==> src/rtl/spi_master_if.sv <==
// Sequencer-side bus of the mode-3 SPI master: request/ready handshake plus
// right-aligned transmit word, bit count and received word.
interface spi_master_if;
  logic        spi_request;
  logic        spi_ready;
  logic [5:0]  spi_nbits;
  logic [31:0] spi_mosi_data;
  logic [31:0] spi_miso_data;

  modport master (
    output spi_request,
    output spi_nbits,
    output spi_mosi_data,
    input  spi_ready,
    input  spi_miso_data
  );

  modport slave (
    input  spi_request,
    input  spi_nbits,
    input  spi_mosi_data,
    output spi_ready,
    output spi_miso_data
  );
endinterface

==> src/rtl/spi_master.sv <==
// SPI mode-3 (CPOL=1, CPHA=1) master: one MSB-first full-duplex transfer of
// 1..32 bits per request, chip select held low for the whole transfer.
module spi_master #(
  parameter int unsigned CLK_DIV = 4
) (
  input  logic        clk_in,
  input  logic        nrst,
  spi_master_if.slave bus,
  output logic        spi_csn,
  output logic        spi_sck,
  output logic        spi_mosi,
  input  logic        spi_miso
);

  localparam logic [7:0] DIV_LAST = 8'(CLK_DIV - 1);

  typedef enum logic [2:0] {
    S_IDLE,
    S_LEAD,
    S_LOW,
    S_HIGH,
    S_TRAIL,
    S_GAP,
    S_DONE
  } state_t;

  state_t      r_state, w_state;
  logic [7:0]  r_divCnt, w_divCnt;
  logic [5:0]  r_bitCnt, w_bitCnt;
  logic [31:0] r_txShift, w_txShift;
  logic [31:0] r_rxShift, w_rxShift;
  logic [31:0] r_misoData, w_misoData;
  logic        r_csn, w_csn;
  logic        r_sck, w_sck;
  logic        r_mosi, w_mosi;
  logic        r_ready, w_ready;
  logic [4:0]  w_lastIdx;
  logic        w_phaseEnd;

  // Bit counts above 32 collapse to a full 32-bit word.
  assign w_lastIdx  = bus.spi_nbits[5] ? 5'd31 : bus.spi_nbits[4:0];
  assign w_phaseEnd = (r_divCnt == DIV_LAST);

  always_ff @(posedge clk_in or negedge nrst) begin
    if (!nrst) begin
      r_state    <= S_IDLE;
      r_divCnt   <= '0;
      r_bitCnt   <= '0;
      r_txShift  <= '0;
      r_rxShift  <= '0;
      r_misoData <= '0;
      r_csn      <= 1'b1;
      r_sck      <= 1'b1;
      r_mosi     <= 1'b0;
      r_ready    <= 1'b1;
    end else begin
      r_state    <= w_state;
      r_divCnt   <= w_divCnt;
      r_bitCnt   <= w_bitCnt;
      r_txShift  <= w_txShift;
      r_rxShift  <= w_rxShift;
      r_misoData <= w_misoData;
      r_csn      <= w_csn;
      r_sck      <= w_sck;
      r_mosi     <= w_mosi;
      r_ready    <= w_ready;
    end
  end

  always_comb begin
    w_state    = r_state;
    w_bitCnt   = r_bitCnt;
    w_txShift  = r_txShift;
    w_rxShift  = r_rxShift;
    w_misoData = r_misoData;
    w_csn      = r_csn;
    w_sck      = r_sck;
    w_mosi     = r_mosi;
    w_ready    = r_ready;
    w_divCnt   = (w_phaseEnd || r_state == S_IDLE || r_state == S_DONE) ?
                 8'd0 : r_divCnt + 8'd1;

    case (r_state)
      S_IDLE: begin
        if (bus.spi_request) begin
          // Left-justify the word so the first bit to send sits in bit 31.
          w_txShift = bus.spi_mosi_data << (5'd31 - w_lastIdx);
          w_bitCnt  = {1'b0, w_lastIdx} + 6'd1;
          w_rxShift = '0;
          w_ready   = 1'b0;
          w_csn     = 1'b0;
          w_state   = S_LEAD;
        end
      end
      S_LEAD: begin
        if (w_phaseEnd) begin
          w_sck     = 1'b0;
          w_mosi    = r_txShift[31];
          w_txShift = {r_txShift[30:0], 1'b0};
          w_bitCnt  = r_bitCnt - 6'd1;
          w_state   = S_LOW;
        end
      end
      S_LOW: begin
        if (w_phaseEnd) begin
          w_sck     = 1'b1;
          w_rxShift = {r_rxShift[30:0], spi_miso};
          w_state   = S_HIGH;
        end
      end
      S_HIGH: begin
        if (w_phaseEnd) begin
          if (r_bitCnt != 6'd0) begin
            w_sck     = 1'b0;
            w_mosi    = r_txShift[31];
            w_txShift = {r_txShift[30:0], 1'b0};
            w_bitCnt  = r_bitCnt - 6'd1;
            w_state   = S_LOW;
          end else begin
            w_state = S_TRAIL;
          end
        end
      end
      S_TRAIL: begin
        if (w_phaseEnd) begin
          w_csn      = 1'b1;
          w_misoData = r_rxShift;
          w_state    = S_GAP;
        end
      end
      S_GAP: begin
        // The end of the deselect time doubles as the first DONE check.
        if (w_phaseEnd) begin
          if (!bus.spi_request) begin
            w_ready = 1'b1;
            w_state = S_IDLE;
          end else begin
            w_state = S_DONE;
          end
        end
      end
      S_DONE: begin
        if (!bus.spi_request) begin
          w_ready = 1'b1;
          w_state = S_IDLE;
        end
      end
      default: begin
        w_state = S_IDLE;
      end
    endcase
  end

  assign spi_csn           = r_csn;
  assign spi_sck           = r_sck;
  assign spi_mosi          = r_mosi;
  assign bus.spi_ready     = r_ready;
  assign bus.spi_miso_data = r_misoData;

endmodule
==> src/flat_wrapper.sv <==
// flat-port wrapper written by rule: the top's interface ports become plain ports
module spi_master_flat 
#(
  parameter int unsigned CLK_DIV = 4
)
  (clk_in, nrst, spi_csn, spi_sck, spi_mosi, spi_miso, bus_spi_request, bus_spi_nbits, bus_spi_mosi_data, bus_spi_ready, bus_spi_miso_data);
  spi_master_if bus_i ();
  input  logic clk_in;
  input  logic nrst;
  output logic spi_csn;
  output logic spi_sck;
  output logic spi_mosi;
  input  logic spi_miso;
  input wire logic [$bits(bus_i.spi_request)-1:0] bus_spi_request;
  input wire logic [$bits(bus_i.spi_nbits)-1:0] bus_spi_nbits;
  input wire logic [$bits(bus_i.spi_mosi_data)-1:0] bus_spi_mosi_data;
  output wire logic [$bits(bus_i.spi_ready)-1:0] bus_spi_ready;
  output wire logic [$bits(bus_i.spi_miso_data)-1:0] bus_spi_miso_data;
  assign bus_i.spi_request = bus_spi_request;
  assign bus_i.spi_nbits = bus_spi_nbits;
  assign bus_i.spi_mosi_data = bus_spi_mosi_data;
  assign bus_spi_ready = bus_i.spi_ready;
  assign bus_spi_miso_data = bus_i.spi_miso_data;
  spi_master #(.CLK_DIV(CLK_DIV)) u_core (.clk_in(clk_in), .nrst(nrst), .bus(bus_i), .spi_csn(spi_csn), .spi_sck(spi_sck), .spi_mosi(spi_mosi), .spi_miso(spi_miso));
endmodule
==> config.mk <==
export PLATFORM = ihp-sg13g2
export DESIGN_NAME = spi_master_flat
export DESIGN_NICKNAME = d
export VERILOG_FILES = /design/src/rtl/spi_master_if.sv /design/src/rtl/spi_master.sv /design/src/flat_wrapper.sv
export SDC_FILE = /design/constraint.sdc
export NUM_CORES = 1
export LEC_CHECK = 0
export ABC_CLOCK_PERIOD_IN_PS = 3050
export BUFFER_PORTS_ARGS = -buffer_cell sg13g2_buf_2
export CAP_MARGIN = 20
export CORE_MARGIN = 25
export CORE_UTILIZATION = 40
export DETAILED_ROUTE_END_ITERATION = 7
export PLACE_DENSITY = 0.54
export RECOVER_POWER = 25
export SLEW_MARGIN = 20
export SYNTH_ARGS = -nofsm -noshare
export SYNTH_HDL_FRONTEND = slang
export SYNTH_SLANG_ARGS = --single-unit
==> constraint.sdc <==
create_clock -name clk_in -period 3.05 [get_ports clk_in]
set_clock_uncertainty 0.15 [all_clocks]
set_input_delay 0.61 -clock clk_in [delete_from_list [all_inputs] [get_ports clk_in]]
set_output_delay 0.61 -clock clk_in [all_outputs]
set_load 0.1 [all_outputs]
After elaboration in Yosys (flattened, before gate mapping)
Index checks and enable logic that the tools add are counted.
{"block": "word_totals", "reg_bits": 117, "wordCells": 87}
{"block": "classes", "n_addsub": 4, "reduce_logical": 18, "n_eq_ne": 15, "shifts": 1, "mux": 39}
{"op": "32-bit 2-to-1 mux", "n": 6}
{"op": "32-bit one-hot mux with 3 select lines", "n": 1}
{"op": "32-bit one-hot mux with 2 select lines", "n": 1}
{"op": "32-bit by 5-bit << shifter with 32-bit output", "n": 1}
{"op": "3-bit 2-to-1 mux", "n": 9}
{"op": "6-bit 2-to-1 mux", "n": 4}
{"op": "3-bit one-hot mux with 7 select lines", "n": 1}
{"op": "6-bit one-hot mux with 3 select lines", "n": 1}
{"op": "2-bit by 1-bit inequality test with 1-bit output, second input constant", "n": 6}
{"op": "1-bit 2-to-1 mux", "n": 10}
{"op": "5-bit AND reduction", "n": 2}
{"op": "3-bit == test, second input constant", "n": 3}
{"op": "3-bit AND reduction", "n": 3}
{"op": "3-bit nonzero test", "n": 3}
{"op": "8-bit by 1-bit adder with 8-bit output, second input constant", "n": 1}
{"op": "8-bit by 2-bit == test with 1-bit output, second input constant", "n": 1}
{"op": "8-bit 2-to-1 mux", "n": 1}
{"op": "7-bit AND reduction", "n": 1}
{"op": "5-bit by 1-bit adder with 6-bit output, second input constant", "n": 1}
{"op": "3-bit by 2-bit == test with 1-bit output, second input constant", "n": 2}
{"op": "1-bit one-hot mux with 3 select lines", "n": 2}
{"op": "2-bit nonzero test", "n": 3}
{"op": "6-bit nonzero test", "n": 1}
{"op": "6-bit by 1-bit subtractor with 6-bit output, second input constant", "n": 1}
{"op": "other kinds (9)", "n": 12}

Logic depth before layout (Yosys ltp)
Gate-level depths: netlist of run 1.
{"block": "logic_depth", "word_depth": 5, "depth_mapped": 9}

Worst setup path after synthesis of run 1
Ideal clock, no wire load.
{"block": "synth_path", "path_type": "input-to-reg", "start": "input bus_spi_nbits[5]", "end": "register u_core.r_txShift[26]", "arrival_ns": 1.530, "required_time_ns": 2.770, "setup_slack_ns": 1.240, "path_stages": 9, "cell_sequence": "buf_2 -> or2_1 -> buf_4 -> buf_2 -> o21ai_1 -> a221oi_1 -> and3_1 -> a221oi_1 -> a22oi_1"}
{"block": "synth_via", "elab_chain_cells": 5}
{"item": "from (decl)", "line_no": "flat_wrapper.sv:15", "rtl": "input wire logic [$bits(bus_i.spi_nbits)-1:0] bus_spi_nbits;"}
{"item": "5-bit 2-to-1 mux", "line_no": "spi_master.sv:41", "rtl": "assign w_lastIdx = bus.spi_nbits[5] ? 5'd31 : bus.spi_nbits[4:0];"}
{"item": "5-bit subtractor", "line_no": "spi_master.sv:87", "rtl": "w_txShift = bus.spi_mosi_data << (5'd31 - w_lastIdx);"}
{"item": "32-bit by 5-bit << shifter with 32-bit output", "line_no": "spi_master.sv:87"}
{"item": "32-bit 2-to-1 mux", "line_no": "spi_master.sv:85", "rtl": "if (bus.spi_request) begin"}
{"item": "32-bit one-hot mux with 3 select lines", "line_no": "spi_master.sv:83", "rtl": "case (r_state)"}
{"item": "to (signal assigned)", "line_no": "spi_master.sv:60", "rtl": "r_txShift <= w_txShift;"}
{"item": "to (decl)", "line_no": "spi_master.sv:30", "rtl": "logic [31:0] r_txShift, w_txShift;"}
Every way passes these cells. The select of a mux whose other input is x is not followed.
A chain may end at the register's enable or synchronous reset.

Worst setup path in the final report of run 1
{"block": "layout_path", "start": "input bus_spi_nbits[5]", "end": "register u_core.r_txShift[15]"}
The elaborated chain is that of the path after synthesis.

==> qor.csv, run 1 <==
metric,value,unit
placement_rows,48,
leakage,1180,nW
path_class,primary input to register,
most-common-layout-cells,"sg13g2_dfrbpq_1, sg13g2_buf_1, sg13g2_buf_2, sg13g2_o21ai_1",
worstPathRequired,3.13,ns
wl_per_cell,30.6,um
detailroute.via_count,6882,
pins_over_their_slew_limit,0,
sum_of_negative_setup_slack,0,ns
worst_hold_path_type,register to register,
critical_path_peak_fanout,8,
number_of_max_fanout_violations_in_the_final_report,1,
post_dp_cell_area,14100,um2
status,"complete, but fails checks",
taps,0,
failing_checks,fanout limit,
cts_tree,built,
max-slew-margin-rel,82.5,%
route.detailed.drc,0,
grt_pass1_vias,7046,
final_cell_area,15600,um2
gr-usage-all-layers,7.54,%
number_of_clock_sinks,117,
cts_buffer_depth,3,
cts-hold-fix-buffers,0,
cts-buffers-inserted,49,
design.die.area,54400,um2
postSynthNetCount,904,
postCtsResizedCells,0,
port_buffers,77,
number_of_synthesized_register_bits,117,
detail_route.wirelength,31100,um
worstSetupStartpointType,primary input,
buffers_inserted_during_post_cts_setup_optimization,0,
critical_path_sink_type,register,
dp_hpwl,24400,um
top_cell_type_by_total_area_after_synthesis,sg13g2_dfrbpq_1,
drive_above_1_share,13.2,%
achievable-frequency,0.478,GHz
placer_s_final_routability_congestion_estimate,0.527,
grt_antenna_before_repair,0,
final_period_minus_worst_setup_slack,2.09,ns
max_cap_violations,0,
grt_max_degree,17,
area_of_the_core_region,33100,um2
die_x,233,um
synth_cell_types,32,
clock_network_latency_to_the_later_pin_of_the_worst_skew_pair,0.36,ns
yosysWarningCount,1,
start_util,40.5,%
cp_data_arrival_time,2.17,ns
synth.yosys.seq_area_share,42.7,%
grt_first_pass_wirelength,47600,um
postLayoutCoreUtil,47.2,%
drt_pre_antenna_iters,5,
ctsRootBufferMaster,sg13g2_buf_8,
synth_area,13400,um2
drt_initial_violations,545,
setup_viol_count_final,0,
cts_max_level,5,
ratio_of_total_power_to_cell_area,374,nW/um2
mostFrequentLayoutCell,sg13g2_dfrbpq_1,
synth_top_cells_by_area,"sg13g2_dfrbpq_1, sg13g2_mux2_1, sg13g2_a22oi_1",
global_route.overflow_total,0,
drt.antenna.violating_nets,0,
yosys.area.top_type_share,42.7,%
die_height,233,um
rsz_0062_raised_after_global_routing,false,
power.ir.vdd_worst,10.8,mV
syn_area_per_cell,15.6,um2
hold_viol,0,
max_slew.worst_pin.slew,0.438,ns
postSynthCellCount,862,
nets,1051,
cts.clk_slew.worst_paths,0.02,ns
insertedDiodeCount,0,
number_of_placed_i_o_pins,78,
period_share,68.6,%
route.detailed.vias_per_inst,6.76,
signed_area_change_from_the_synthesized_netlist_to_the_final_layout,16.4,%
## flip-flops by register name, indices dropped and copies added (netlist names)
name	count
u_core.r_bitCnt	6
u_core.r_divCnt	8
u_core.spi_mosi	1
u_core.bus.spi_miso_data	32
u_core.bus.spi_ready	1
u_core.r_txShift	32
u_core.r_rxShift	32
u_core.spi_sck	1
u_core.spi_csn	1
u_core.r_state	3
## where the power goes
| group | internal, mW | total (mW) | switching, mW |
|---|---|---|---|
| registers | 2.48 | 2.60 | 0.121 |
| clock network | 1.56 | 2.16 | 0.602 |
| logic | 0.404 | 1.08 | 0.677 |
## through the flow
| stage | total power, mW | hold WS, ns | setup slack, ns | instances |
|---|---|---|---|---|
| 2_1_floorplan | 3.39 | 0.112 | 1.24 | 862 |
| 3_3_place_gp | 3.69 | 0.123 | 0.615 | 958 |
| 3_5_place_dp | 3.69 | 0.129 | 0.621 | 958 |
| 4_1_cts | 5.86 | 0.136 | 0.985 | 1018 |
| 5_1_grt | 6.09 | 0.152 | 0.862 | 1018 |
| 6_report | 5.85 | 0.134 | 0.956 | 1018 |
## Yosys cell counts (all sizes together)
cell type	n
a21o	7
a21oi	42
a221oi	25
a22oi	72
and2	19
and3	11
and4	1
buf	83
dfrbpq	117
inv	61
mux2	67
mux4	4
nand2	34
nand2b	33
nand3	10
nand3b	4
nand4	4
nor2	67
nor2b	13
nor3	48
nor4	16
o21ai	80
or2	12
or3	15
or4	5
xnor2	5
xor2	7
## layer usage
layer / up-vias / track usage [%] / wire length [um]
Metal5: - / 0 / 0
Metal4: 0 / 0 / 1260
Metal3: 192 / 12.4 / 14300
Metal2: 3226 / 18.4 / 15500
Metal1: 3464 / - / -
## path summary, 6_finish.rpt
kind,depth (start not counted),slack [ns],start,end
worst max-delay path,10,0.96,bus_spi_nbits[5],u_core.r_txShift[15]$_DFFE_PN0P_
min in group asynchronous,1,0.47,nrst,u_core.r_txShift[2]$_DFFE_PN0P_
worst min-delay path,2,0.13,u_core.r_txShift[4]$_DFFE_PN0P_,u_core.r_txShift[4]$_DFFE_PN0P_
max in group asynchronous,4,1.67,nrst,u_core.bus.spi_miso_data[27]$_DFFE_PN0P_
worst max register to register,8,1.06,u_core.r_divCnt[4]$_DFF_PN0_,u_core.r_txShift[0]$_DFFE_PN0P_
worst min register to register,2,0.13,u_core.r_txShift[4]$_DFFE_PN0P_,u_core.r_txShift[4]$_DFFE_PN0P_
## kinds of logic (layout without fill, tap and decap cells)
logic type,Yosys count,count (layout),synth area share (%)
AND/OR/NAND/NOR,292,292,19.8
AO/OA/AOI/OAI,226,226,17.4
buffers and inverters,144,300,8.53
flip-flops,117,117,42.7
multiplexers,71,71,10.2
XOR/XNOR,12,12,1.30
## area by class of cell
cell class,count,area (um2)
inverters,61,332
clock inverters,11,59.9
flip-flops and latches,117,5730
clock buffers,49,1500
repair buffers,179,1450
multi-input cells,601,6540
fillers,1973,17500
## worst max-delay path, stage by stage
cell	delay, ns
sg13g2_buf_2	0.09
sg13g2_buf_1	0.15
sg13g2_or2_1	0.18
sg13g2_buf_2	0.15
sg13g2_buf_2	0.13
sg13g2_nor3_1	0.06
sg13g2_nor4_1	0.35
sg13g2_a22oi_1	0.23
sg13g2_nand2b_1	0.13
sg13g2_a22oi_1	0.09
Power figures use the tool's default switching activity.
==> inputs of run 2 (changes only) <==
ABC_CLOCK_PERIOD_IN_PS = 1750   (was 3050)
PLACE_DENSITY = 0.57   (was 0.54)
clock period = 1.75 ns   (was 3.05 ns; I/O delays follow)
==> qor.csv, run 2 (synthesized netlist as in run 1, its figures left out) <==
metric,value,unit
signed_area_change_from_the_synthesized_netlist_to_the_final_layout,26.6,%
gr-usage-all-layers,7.93,%
design.die.area,54400,um2
crit_path_cell_trace,"or4_1, nor4_2, a21oi_2, buf_8, buf_1, a221oi_1, a22oi_1",
worst_hold_path_type,primary input to register,
detailroute.via_count,7344,
power.ir.vdd_worst,8.31,mV
cp_data_arrival_time,1.70,ns
critical_path_sink_type,register,
pwr-share-seq,43.2,%
route.detailed.drc,0,
share_comb_of_total_power,20.7,%
route.detailed.vias_per_inst,6.43,
cts-buffers-inserted,49,
power_report.internal_total,7.94,mW
taps,0,
hold_viol,0,
drt.antenna.violating_nets,0,
insertedDiodeCount,0,
setup.worst_path.start,u_core.r_divCnt[5]$_DFF_PN0_,
worstHoldStart,bus_spi_request,
crit_slowest_cell,sg13g2_or4_1,
route.metal4.wl,1470,um
die_x,233,um
worstSetupStartpointType,register,
setup_viol_count_final,0,
nets,1176,
path_class,register to register,
port_buffers,77,
failing_checks,fanout limit,
num-fill-cells,1942,
sum_of_negative_setup_slack,0,ns
finalNonFillerCells,1143,
clkPwrFrac,36.1,%
start_util,40.5,%
detail_route.wirelength,32900,um
post_dp_cell_area,15400,um2
leakage,1110,nW
number_of_max_fanout_violations_in_the_final_report,1,
metal2Wirelength,16500,um
clock_network_latency_to_the_later_pin_of_the_worst_skew_pair,0.36,ns
grt_antenna_before_repair,0,
global_route.overflow_total,0,
drt_pre_antenna_iters,4,
critical_path_s_top_delay_family,simple AND/OR/NAND/NOR gates,
numPlacedInstances,1082,
rsz_0062_raised_after_global_routing,false,
power.switching_fraction,24.2,%
cp.buffers_inverters,2,
timing.reg2reg.worst_path_depth,7,
drive_above_1_share,18.0,%
setup.reg_to_reg.worst_slack,0.14,ns
status,"complete, but fails checks",
critical_path.reg2reg.endpoint,u_core.r_txShift[30]$_DFFE_PN0P_,
cts_buffer_depth,3,
buffers_inserted_during_post_cts_setup_optimization,0,
critical_path_peak_fanout,7,
placer_s_final_routability_congestion_estimate,0.534,
highest_metal_layer_with_signal_wires,Metal5,
dp_hpwl,26000,um
metal3RoutedLength,15000,um
max-slew-margin-rel,84.4,%
ctsRootBufferMaster,sg13g2_buf_8,
postLayoutCoreUtil,51.4,%
final_cell_area,17000,um2
drt_initial_violations,446,
final_period_minus_worst_setup_slack,1.61,ns
grt_first_pass_wirelength,50300,um
number_of_placed_i_o_pins,78,
grt_pass1_vias,7467,
mostFrequentLayoutCell,sg13g2_buf_1,
achievable-frequency,0.620,GHz
cts.clk_slew.worst_paths,0.03,ns
p_switching,2.53,mW
pins_over_their_slew_limit,0,
period_share,92.2,%
area_of_the_core_region,33100,um2
wl_per_cell,28.8,um
cts_tree,built,
worstPathRequired,1.84,ns
placement_rows,48,
die_height,233,um
hold_end,u_core.spi_csn$_DFFE_PN1P_,
critical_path.max_stage_delay,0.25,ns
grt_max_degree,17,
worst_hold_path.num_cells,3,
most-common-layout-cells,"sg13g2_buf_1, sg13g2_buf_2, sg13g2_dfrbpq_1, sg13g2_o21ai_1",
cts_max_level,5,
max_cap_violations,0,
number_of_clock_sinks,117,
worstReg2RegStart,u_core.r_divCnt[5]$_DFF_PN0_,
ratio_of_total_power_to_cell_area,616,nW/um2
max_slew.worst_pin.slew,0.391,ns
[run 2: cell count changes in the layout (fill, tap and decap cells not counted), moves of 6 or more]
cell          before  now
sg13g2_buf_1      97  153
sg13g2_buf_2      82  126
sg13g2_buf_4       0    6
sg13g2_buf_8      33   50
[run 2: power by group through the flow]
| stage | clock, mW | combinational (mW) | sequential, mW |
|---|---|---|---|
| 2_1_floorplan | 0 | 1.41 | 4.50 |
| 3_3_place_gp | 0 | 2.12 | 4.55 |
| 3_5_place_dp | 0 | 2.14 | 4.55 |
| 4_1_cts | 3.82 | 2.16 | 4.52 |
| 5_1_grt | 3.99 | 2.40 | 4.56 |
| 6_report | 3.78 | 2.17 | 4.52 |
[run 2: worst max path at each step]
stage,end,slack [ns],cells past startpoint
after global placement,u_core.r_txShift[23]$_DFFE_PN0P_,-0.16,9
after detailed placement,u_core.r_txShift[23]$_DFFE_PN0P_,-0.17,9
after CTS,u_core.r_txShift[30]$_DFFE_PN0P_,0.11,7
after floorplan,u_core.r_txShift[26]$_DFFE_PN0P_,0.20,9
after global routing,u_core.r_bitCnt[0]$_DFFE_PN0P_,0.01,7
final,u_core.r_txShift[30]$_DFFE_PN0P_,0.14,7
[run 2: repair_timing]
| action | in CTS | in global routing |
|---|---|---|
| hold buffers | 1 | 0 |
| gates resized for setup | 3 | 1 |
| hold endpoints to repair | 1 | 0 |
| endpoints found under the setup margin | 12 | 2 |
[run 2: worst register-to-register path, stage by stage, from the launching register on]
cell,delay [ns]
sg13g2_dfrbpq_1,0.20
sg13g2_or4_1,0.25
sg13g2_nor4_2,0.23
sg13g2_a21oi_2,0.18
sg13g2_buf_8,0.13
sg13g2_buf_1,0.12
sg13g2_a221oi_1,0.14
sg13g2_a22oi_1,0.09
[run 2: metal layers]
metal	GRT usage, %	vias to the layer above
Metal1	-	3721
Metal2	19.3	3366
Metal3	12.9	253
Metal4	0.216	4
Metal5	0	-
[run 2: per-stage QoR]
step | total power, mW | hold slack [ns] | worst slack [ns]
2_1_floorplan | 5.92 | 0.112 | 0.200
3_3_place_gp | 6.67 | 0.130 | -0.156
3_5_place_dp | 6.69 | 0.131 | -0.167
4_1_cts | 10.5 | 0.0796 | 0.115
5_1_grt | 11.0 | 0.120 | 0.0117
6_report | 10.5 | 0.0970 | 0.137
[run 2: final cells by class]
type | count | area, um2 | area share [%]
multi-input combinational | 601 | 6560 | 38.6
sequential | 117 | 5730 | 33.7
timing repair buffer | 304 | 2800 | 16.5
clock buffer | 49 | 1500 | 8.85
inverter | 61 | 332 | 1.95
clock inverter | 11 | 59.9 | 0.352
==> inputs of run 3 (changes only) <==
CORE_ASPECT_RATIO = 1.2   (was not set)
CORE_MARGIN = not set   (was 25)
==> qor.csv, run 3 (synthesized netlist as in run 1, its figures left out) <==
metric,value,unit
detailroute.via_count,7307,
global_route.overflow_total,0,
placement_rows,52,
route.detailed.vias_per_inst,6.50,
clock_network_latency_to_the_later_pin_of_the_worst_skew_pair,0.36,ns
pins_over_their_slew_limit,0,
leakage,1090,nW
crit_slowest_cell,sg13g2_or4_1,
grt_max_degree,17,
setup.reg_to_reg.worst_slack,0.11,ns
crit_path_cell_trace,"or4_1, nor3_2, nand3_1, nor2_2, buf_2, a22oi_1, inv_1",
critical_path.reg2reg.endpoint,u_core.r_rxShift[25]$_DFFE_PN0P_,
placer_s_final_routability_congestion_estimate,0.550,
wl_per_cell,29.3,um
detail_route.wirelength,33000,um
taps,0,
cts_tree,built,
max-slew-margin-rel,85.2,%
path_class,register to register,
critical_path_peak_fanout,6,
worst_hold_path.num_cells,3,
dp_hpwl,26100,um
cts.clk_slew.worst_paths,0.02,ns
final_cell_area,17000,um2
cp_data_arrival_time,1.74,ns
sum_of_negative_setup_slack,0,ns
cts-buffers-inserted,49,
setup_viol_count_final,0,
signed_area_change_from_the_synthesized_netlist_to_the_final_layout,26.6,%
most-common-layout-cells,"sg13g2_buf_1, sg13g2_dfrbpq_1, sg13g2_buf_2, sg13g2_o21ai_1",
worstSetupStartpointType,register,
post_dp_cell_area,15400,um2
gr-usage-all-layers,9.27,%
achievable-frequency,0.609,GHz
failing_checks,fanout limit,
port_buffers,77,
num-fill-cells,1909,
critical_path_s_top_delay_family,simple AND/OR/NAND/NOR gates,
final_period_minus_worst_setup_slack,1.64,ns
max_cap_violations,0,
die_height,236,um
number_of_max_fanout_violations_in_the_final_report,1,
start_util,41.0,%
worstReg2RegStart,u_core.r_divCnt[5]$_DFF_PN0_,
numPlacedInstances,1060,
mostFrequentLayoutCell,sg13g2_buf_1,
power.ir.vdd_worst,11.2,mV
nets,1158,
max_slew.worst_pin.slew,0.372,ns
hold_viol,0,
cts_buffer_depth,3,
finalNonFillerCells,1125,
worstHoldStart,bus_spi_request,
cp.buffers_inverters,2,
critical_path.max_stage_delay,0.25,ns
timing.reg2reg.worst_path_depth,7,
ratio_of_total_power_to_cell_area,619,nW/um2
hold_end,u_core.spi_csn$_DFFE_PN1P_,
drive_above_1_share,18.3,%
number_of_clock_sinks,117,
critical_path_sink_type,register,
drt.antenna.violating_nets,0,
period_share,93.9,%
status,"complete, but fails checks",
ctsRootBufferMaster,sg13g2_buf_8,
drt_initial_violations,557,
insertedDiodeCount,0,
die_x,202,um
design.die.area,47600,um2
grt_antenna_before_repair,0,
area_of_the_core_region,32700,um2
worstPathRequired,1.85,ns
cts_max_level,5,
rsz_0062_raised_after_global_routing,false,
grt_first_pass_wirelength,50600,um
number_of_placed_i_o_pins,78,
grt_pass1_vias,7336,
worst_hold_path_type,primary input to register,
drt_pre_antenna_iters,5,
route.detailed.drc,0,
## run 3: cell types whose count changed in the layout (fill, tap and decap cells not counted), moves of 6 or more
cell / change
sg13g2_buf_1: -18
sg13g2_buf_2: -14
sg13g2_buf_4: +6
sg13g2_buf_8: +9
## run 3: layout make-up
cell class                      count  area [um2]  share of cell area [%]
Multi-Input combinational cell    601        6560                    38.6
Sequential cell                   117        5730                    33.7
Inverter                           61         332                    1.95
Clock buffer                       49        1500                    8.85
Clock inverter                     11        59.9                   0.352
Timing Repair Buffer              286        2800                    16.5
## run 3: stage by stage
stage / hold WS [ns] / power [mW] / setup WS, ns / utilization (%)
3_3_place_gp: 0.128 / 6.73 / -0.127 / 47.0
6_report: 0.0985 / 10.5 / 0.108 / 51.9
5_1_grt: 0.0830 / 11.0 / 0.00312 / 51.9
2_1_floorplan: 0.112 / 5.92 / 0.200 / -
4_1_cts: 0.0152 / 10.5 / 0.0820 / 51.8
3_5_place_dp: 0.128 / 6.74 / -0.136 / 47.0
## run 3: worst reg2reg max path, stage by stage, from the launching register on
cell,delay [ns]
sg13g2_dfrbpq_1,0.20
sg13g2_or4_1,0.25
sg13g2_nor3_2,0.20
sg13g2_nand3_1,0.17
sg13g2_nor2_2,0.25
sg13g2_buf_2,0.18
sg13g2_a22oi_1,0.09
sg13g2_inv_1,0.04
## run 3: metal layers
| layer | share of wire (%) | wire length, um | up-vias | track usage [%] |
|---|---|---|---|---|
| Metal5 | 0.088 | 29 | - | 0 |
| Metal4 | 5.5 | 1820 | 2 | 0.388 |
| Metal3 | 42 | 13800 | 237 | 13.4 |
| Metal2 | 52 | 17300 | 3383 | 24.7 |
| Metal1 | - | - | 3685 | - |
## run 3: power by group
part	total (mW)	internal [mW]	switching (mW)
clock network	3.76	2.72	1.04
registers	4.53	4.32	0.210
logic	2.23	0.951	1.27
total	10.5	7.99	2.52
## run 3: timing repair
action	CTS	global route
hold buffers	0	1
resized for setup	3	1
pin swaps	0	0
setup buffers	2	2
gates cloned	0	0
setup endpoints to repair	13	1
endpoints found under the hold margin	0	1
## run 3: worst max path at each step
stage | start | end | slack (ns) | depth (start not counted)
2_1_floorplan | bus_spi_nbits[5] | u_core.r_txShift[26]$_DFFE_PN0P_ | 0.20 | 9
3_3_place_gp | bus_spi_nbits[0] | u_core.r_txShift[27]$_DFFE_PN0P_ | -0.13 | 9
3_5_place_dp | bus_spi_nbits[0] | u_core.r_txShift[27]$_DFFE_PN0P_ | -0.14 | 9
4_1_cts | u_core.r_state[0]$_DFFE_PN0P_ | u_core.r_txShift[27]$_DFFE_PN0P_ | 0.08 | 6
5_1_grt | u_core.r_divCnt[5]$_DFF_PN0_ | u_core.r_rxShift[25]$_DFFE_PN0P_ | 0.003 | 7
6_report | u_core.r_divCnt[5]$_DFF_PN0_ | u_core.r_rxShift[25]$_DFFE_PN0P_ | 0.11 | 7
